File: src/rtl/loop_ddr4_reg_target.sv
// ---------------------------------------------------------------------------
// loop_ddr4_reg_target
// DDR4-side register target for the loop plugin (ddr4_ui_clk domain).
// Takes single-cycle write strobes from the box-to-DDR4 register crossing,
// holds the loop test control registers, sequences one command at a time to
// the DDR4 traffic engine over valid/ready, and drives the registered
// read-back bus returned across the crossing.
//
// State table
//   state | meaning
//   IDLE  | no command outstanding, accepts START
//   ISSUE | cmd_valid asserted, waiting for cmd_ready
//   WAIT  | command accepted, waiting for eng_done
//
// Register map (reg i at DDR4_RD_REG_BASE + i*DDR4_RD_REG_INC)
//   0 CTRL (write: [0] START, [1] CLEAR) / STATUS (read)
//   1 BASE_ADDR
//   2 LEN
//   3 {ERR_CNT[15:0], DONE_CNT[15:0]} (read only)
//
// Ports
//   ddr4_ui_clk     DDR4 UI clock
//   ddr4_ui_rst     hard reset, synchronous, active-high
//   ddr4_reg_rst    soft reset pulse, same effect as ddr4_ui_rst
//   ddr4_reg_we     write strobe, one cycle per host write
//   ddr4_reg_addr   write address (valid with ddr4_reg_we)
//   ddr4_reg_wdata  write data (valid with ddr4_reg_we)
//   ddr4_reg_rdata  read-back bus, reg i at [32*i +: 32]
//   cmd_valid       command valid to traffic engine
//   cmd_ready       engine accepts command
//   cmd_addr        DDR4 start address of the command
//   cmd_len         beat count of the command (never 0 while cmd_valid)
//   eng_done        one-cycle completion pulse from engine
//   eng_err         error flag, sampled with eng_done
// ---------------------------------------------------------------------------
module loop_ddr4_reg_target #(
  parameter int                    REG_ADDR_W       = 12,
  parameter int                    DDR4_NUM_RD_REGS = 4,
  parameter logic [REG_ADDR_W-1:0] DDR4_RD_REG_BASE = 12'h4,
  parameter logic [REG_ADDR_W-1:0] DDR4_RD_REG_INC  = 12'h4
) (
  input  logic                          ddr4_ui_clk,
  input  logic                          ddr4_ui_rst,
  input  logic                          ddr4_reg_rst,
  input  logic                          ddr4_reg_we,
  input  logic [REG_ADDR_W-1:0]         ddr4_reg_addr,
  input  logic [31:0]                   ddr4_reg_wdata,
  output logic [DDR4_NUM_RD_REGS*32-1:0] ddr4_reg_rdata,
  output logic                          cmd_valid,
  input  logic                          cmd_ready,
  output logic [31:0]                   cmd_addr,
  output logic [31:0]                   cmd_len,
  input  logic                          eng_done,
  input  logic                          eng_err
);

  localparam int RD_W = DDR4_NUM_RD_REGS * 32;

  localparam logic [REG_ADDR_W-1:0] ADDR_CTRL = DDR4_RD_REG_BASE;
  localparam logic [REG_ADDR_W-1:0] ADDR_BASE = DDR4_RD_REG_BASE + DDR4_RD_REG_INC;
  localparam logic [REG_ADDR_W-1:0] ADDR_LEN  = DDR4_RD_REG_BASE + DDR4_RD_REG_INC
                                              + DDR4_RD_REG_INC;

  typedef enum logic [1:0] {
    ST_IDLE  = 2'd0,
    ST_ISSUE = 2'd1,
    ST_WAIT  = 2'd2
  } state_t;

  state_t           state_q,     state_d;
  logic [31:0]      base_q,      base_d;
  logic [31:0]      len_q,       len_d;
  logic [31:0]      cmd_addr_q,  cmd_addr_d;
  logic [31:0]      cmd_len_q,   cmd_len_d;
  logic             cmd_valid_q, cmd_valid_d;
  logic [15:0]      done_cnt_q,  done_cnt_d;
  logic [15:0]      err_cnt_q,   err_cnt_d;
  logic             overrun_q,   overrun_d;
  logic             bad_len_q,   bad_len_d;
  logic             last_err_q,  last_err_d;
  logic [RD_W-1:0]  rdata_q,     rdata_d;

  logic        rst;
  logic        wr_ctrl;
  logic        wr_base;
  logic        wr_len;
  logic        start;
  logic        clear;
  logic        set_overrun;
  logic        set_bad_len;
  logic [31:0] status;

  assign rst     = ddr4_ui_rst | ddr4_reg_rst;
  assign wr_ctrl = ddr4_reg_we && (ddr4_reg_addr == ADDR_CTRL);
  assign wr_base = ddr4_reg_we && (ddr4_reg_addr == ADDR_BASE);
  assign wr_len  = ddr4_reg_we && (ddr4_reg_addr == ADDR_LEN);
  assign start   = wr_ctrl & ddr4_reg_wdata[0];
  assign clear   = wr_ctrl & ddr4_reg_wdata[1];

  assign status = {26'd0, state_q, last_err_q, bad_len_q, overrun_q,
                   (state_q != ST_IDLE)};

  always_comb begin
    state_d     = state_q;
    base_d      = base_q;
    len_d       = len_q;
    cmd_addr_d  = cmd_addr_q;
    cmd_len_d   = cmd_len_q;
    done_cnt_d  = done_cnt_q;
    err_cnt_d   = err_cnt_q;
    last_err_d  = last_err_q;
    set_overrun = 1'b0;
    set_bad_len = 1'b0;

    if (wr_base) base_d = ddr4_reg_wdata;
    if (wr_len)  len_d  = ddr4_reg_wdata;

    case (state_q)
      ST_IDLE: begin
        if (start) begin
          if (len_q != 32'd0) begin
            // Snapshot so later BASE/LEN writes cannot disturb the command.
            cmd_addr_d = base_q;
            cmd_len_d  = len_q;
            state_d    = ST_ISSUE;
          end else begin
            set_bad_len = 1'b1;
          end
        end
      end
      ST_ISSUE: begin
        if (start) set_overrun = 1'b1;
        if (cmd_valid_q && cmd_ready) state_d = ST_WAIT;
      end
      ST_WAIT: begin
        if (start) set_overrun = 1'b1;
        if (eng_done) begin
          state_d    = ST_IDLE;
          last_err_d = eng_err;
          if (done_cnt_q != 16'hFFFF) done_cnt_d = done_cnt_q + 16'd1;
          if (eng_err && (err_cnt_q != 16'hFFFF)) err_cnt_d = err_cnt_q + 16'd1;
        end
      end
      default: state_d = ST_IDLE;
    endcase

    // CLEAR overrides a same-cycle count, but stickies raised by a
    // same-cycle START survive because clear is applied before start.
    if (clear) begin
      done_cnt_d = 16'd0;
      err_cnt_d  = 16'd0;
    end
    overrun_d = (clear ? 1'b0 : overrun_q) | set_overrun;
    bad_len_d = (clear ? 1'b0 : bad_len_q) | set_bad_len;

    cmd_valid_d = (state_d == ST_ISSUE);

    rdata_d = {err_cnt_q, done_cnt_q, len_q, base_q, status};
  end

  always_ff @(posedge ddr4_ui_clk) begin
    if (rst) begin
      state_q     <= ST_IDLE;
      base_q      <= 32'd0;
      len_q       <= 32'd0;
      cmd_addr_q  <= 32'd0;
      cmd_len_q   <= 32'd0;
      cmd_valid_q <= 1'b0;
      done_cnt_q  <= 16'd0;
      err_cnt_q   <= 16'd0;
      overrun_q   <= 1'b0;
      bad_len_q   <= 1'b0;
      last_err_q  <= 1'b0;
      rdata_q     <= '0;
    end else begin
      state_q     <= state_d;
      base_q      <= base_d;
      len_q       <= len_d;
      cmd_addr_q  <= cmd_addr_d;
      cmd_len_q   <= cmd_len_d;
      cmd_valid_q <= cmd_valid_d;
      done_cnt_q  <= done_cnt_d;
      err_cnt_q   <= err_cnt_d;
      overrun_q   <= overrun_d;
      bad_len_q   <= bad_len_d;
      last_err_q  <= last_err_d;
      rdata_q     <= rdata_d;
    end
  end

  assign cmd_valid      = cmd_valid_q;
  assign cmd_addr       = cmd_addr_q;
  assign cmd_len        = cmd_len_q;
  assign ddr4_reg_rdata = rdata_q;

endmodule
File: config.mk
export PLATFORM = asap7
export DESIGN_NAME = loop_ddr4_reg_target
export DESIGN_NICKNAME = d
export VERILOG_FILES = /design/src/rtl/loop_ddr4_reg_target.sv
export SDC_FILE = /design/constraint.sdc
export NUM_CORES = 1
export LEC_CHECK = 0
export BUFFER_PORTS_ARGS = -buffer_cell BUFx3_ASAP7_75t_R
export CORE_MARGIN = 1
export CORE_UTILIZATION = 40
export CORNER = BC
export DETAILED_ROUTE_END_ITERATION = 6
export GPL_TIMING_DRIVEN = 0
export PLACE_DENSITY = 0.75
export RECOVER_POWER = 50
export SLEW_MARGIN = 15
export SYNTH_ARGS = -nofsm -noshare
export SYNTH_HDL_FRONTEND = slang
export SYNTH_SLANG_ARGS = --single-unit
File: constraint.sdc
# times in ps, capacitances in fF
create_clock -name ddr4_ui_clk -period 235 [get_ports ddr4_ui_clk]
set_input_delay 47 -clock ddr4_ui_clk [delete_from_list [all_inputs] [get_ports ddr4_ui_clk]]
set_output_delay 47 -clock ddr4_ui_clk [all_outputs]
set_load 5 [all_outputs]
==> impl_metrics.toml <==
[worst_hold_path]
worstHoldPathType = "primary input to register"

[status]
status = "complete, no violations"

[clock_network]
post_cts.repair.setup_buffers = 0
numClockSinks = 267
h-tree-depth = 1
numCtsBuffers = 30
cts-root-buf = "BUFx4"
cts_tree = "done"
clockBufferDepth = 3
worstSkewPairLatency_ps = 78
path_clk_slew_ps = 14

[pwr]
p_leak_nw = 123
vdd_drop_max_mv = 4.99
intPower_w = 0.00267
power.density_mw_per_mm2 = 17700
switching_power_w = 0.000717
pwr-share-clk_pct = 45.0
pwr-share-seq_pct = 50.6
power_frac_comb_pct = 4.4
switching_share_pct = 21.2

[route]
dr_wl_m3_mm = 1.73
drtPass1Iterations = 5
ant_nets = 0
highest_layer = "M5"
wl_mm = 3.57
drc = 0
drtIter0Drc = 180
vias = 11000
wl_m4_um = 381
drt-m2-wl_mm = 1.32
wl_per_cell_um = 2.09
viasPerCell = 6.46

[timing]
worstMarginPinSlew_ps = 56.7
finalHoldViolations = 0
finClkSkew_ps = 7.15
worst_slack_ps = 9.98
slew_headroom_pct = 82.3
layout_min_cycle_time_ps = 225
setup_viol = 0
min_period_over_period_pct = 95.8
rsz0062_at_grt = "false"
finalMaxSlewViolations = 0
holdWs_ps = 4.73
fmax_mhz = 4440

[yosys]
avgSynthCellArea_sq_um = 0.128
ys_ff_latch = 267
synthCells = 1200
netlist_area_sq_um = 154
ys_warn_count = 1
async_flop_share_pct = 0
ys.flop_type = "DFFHQNx1"
synth.distinct_cells = 28
ys_seq_area_share_pct = 50.6

[critical_path]
crit_buf_inv = 2
worstSetupPathType = "register to register"
cp-end-kind = "register"
path_cells = "AND4x1 > NAND2x1 > OR4x1 > BUFx2 > BUFx2 > AO21x1 > OAI21x1"
worst-path-max-fanout = 10
slowest_delay_ps = 48
crit_arrival_ps = 287
timing.critical_path.mode_cell = "BUFx2"
slowest_stage = "DFFHQNx1"
cpLargestDelayFamily = "simple AND/OR/NAND/NOR gates"
required_ps = 297
critPathLaunchType = "register"

[grt]
globalRouteTotalUtil_pct = 9.02
grt-ovfl-total = 0
grt_start_max_net_pins = 15
grt_pass1_vias = 10500
grt_pass1_wl_mm = 5.41

[die]
fp.coreArea_sq_um = 380
fp-row-count = 72
io_pins = 244
start_util_pct = 40.5
dieArea_sq_um = 467
dieWidth_um = 21.6
die_y_um = 21.6

[final_layout]
num_antenna_cells = 0
fin_nets = 1589
area_delta_synth_final_pct = 24.1
fill_cells = 1833
fin_cells = 1706
drive_gt1_share_pct = 36.2

[placed_design]
portBuffers = 217
place_ws_ps = -17.6
gp_congestion = 0.569
dp_hpwl_mm = 2.68
dpl.cell_count = 1586

[run]
cap_violations = 0
-- cells by family after synthesis --
logic type	synth area share [%]
AND/OR/NAND/NOR	19.9
XOR/XNOR	1.27
buffers and inverters	12.4
flip-flops	50.6
other	0.0284
AO/OA/AOI/OAI	15.8
-- layout by cell type, fill, tap and decap left out, types with 2 or more instances in the layout --
| cell | count |
|---|---|
| BUFx2 | 197 |
| BUFx3 | 199 |
| INVx1 | 245 |
| AO21x1 | 66 |
| AND3x1 | 15 |
| AND5x1 | 4 |
| XNOR2x2 | 3 |
| XNOR2x1 | 2 |
| NOR2x1 | 38 |
| OAI21x1 | 76 |
| BUFx12 | 2 |
| OA211x2 | 74 |
| INVx3 | 3 |
| DFFHQNx1 | 267 |
| BUFx4 | 3 |
| XOR2x2 | 7 |
| AND2x2 | 20 |
| NAND2x1 | 75 |
| OA21x2 | 3 |
| AOI21x1 | 5 |
| OR5x1 | 7 |
| OR3x1 | 143 |
| AND4x1 | 10 |
| OR4x1 | 15 |
| BUFx8 | 28 |
| OR2x2 | 10 |
| TIELOx1 | 26 |
| BUFx4f | 11 |
| BUFx24 | 2 |
| NOR3x1 | 2 |
-- sequential cells by signal, summed over array words and instances (netlist names) --
register	flops
base_q	32
overrun_q	1
len_q	32
state_q	2
err_cnt_q	16
cmd_addr	32
last_err_q	1
ddr4_reg_rdata	102
bad_len_q	1
done_cnt_q	16
cmd_len	32
-- path summary, 6_finish.rpt --
check                           from           endpoint  slack [ps]  cells after the start
hold reg to reg           last_err_q  ddr4_reg_rdata[3]          34                      1
hold / removal    ddr4_reg_wdata[12]         base_q[12]           5                      3
setup reg to reg           len_q[21]        cmd_addr[0]          10                      7
setup / recovery           len_q[21]        cmd_addr[0]          10                      7
-- metal layers --
layer | GRT usage, % | vias up
M7 | 0 | -
M6 | 0 | 0
M5 | 2.26 | 0
M4 | 2.85 | 174
M3 | 18.7 | 662
M2 | 20.1 | 5732
M1 | - | 4459
-- tightest hold or removal path: stages --
cell,delay (ps)
BUFx2,11
BUFx3,13
OA211x2,21
-- timing repair --
item / 4_1_cts / 5_1_grt
resized for setup: 0 / 0
endpoints found under the hold margin: 67 / 45
hold buffers: 38 / 26
-- power groups by stage --
stage               clock network, W  registers [W]  logic (W)
floorplan                          0        0.00177  0.0000785
global placement                   0        0.00177   0.000122
detailed placement                 0        0.00177   0.000123
CTS                          0.00154        0.00171   0.000138
global route                 0.00160        0.00171   0.000155
finish                       0.00153        0.00171   0.000148
-- cell type report --
type | instances | area (sq um) | area share, %
Sequential cell | 267 | 77.9 | 40.8
Multi-Input combinational cell | 577 | 56.9 | 29.8
Timing Repair Buffer | 281 | 23.3 | 12.2
Inverter | 246 | 10.8 | 5.65
Clock buffer | 53 | 8.34 | 4.37
Buffer | 109 | 8.11 | 4.25
Tap cell | 144 | 4.20 | 2.20
Tie cell | 26 | 1.14 | 0.596
Clock inverter | 3 | 0.219 | 0.115
-- stage by stage --
stage | utilization (%) | area (sq um) | TNS, ps | total power (W)
detailed placement | 46.9 | 178 | -1360 | 0.00189
CTS | 49.8 | 189 | 0 | 0.00339
floorplan | - | 155 | 0 | 0.00185
finish | 50.2 | 191 | 0 | 0.00339
global route | 50.2 | 191 | 0 | 0.00346
global placement | 46.9 | 178 | -1247 | 0.00189
-- cell usage after synthesis (4+ instances only) --
master | number | share of area [%]
OA211x2 | 74 | 5.6
NOR2x1 | 38 | 2.2
OR5x1 | 7 | 0.53
AO21x1 | 66 | 3.8
AND5x1 | 4 | 0.30
OR4x1 | 15 | 1.0
BUFx3 | 14 | 0.80
AOI21x1 | 5 | 0.38
OAI21x1 | 76 | 5.8
OR3x1 | 143 | 8.1
AND3x1 | 15 | 0.85
OR2x2 | 10 | 0.57
DFFHQNx1 | 267 | 51
XOR2x2 | 7 | 0.73
NAND2x1 | 75 | 4.3
AND2x2 | 20 | 1.1
AND4x1 | 10 | 0.66
BUFx2 | 94 | 4.5
INVx1 | 245 | 7.0
No activity file was read; power rests on OpenSTA's default activity.
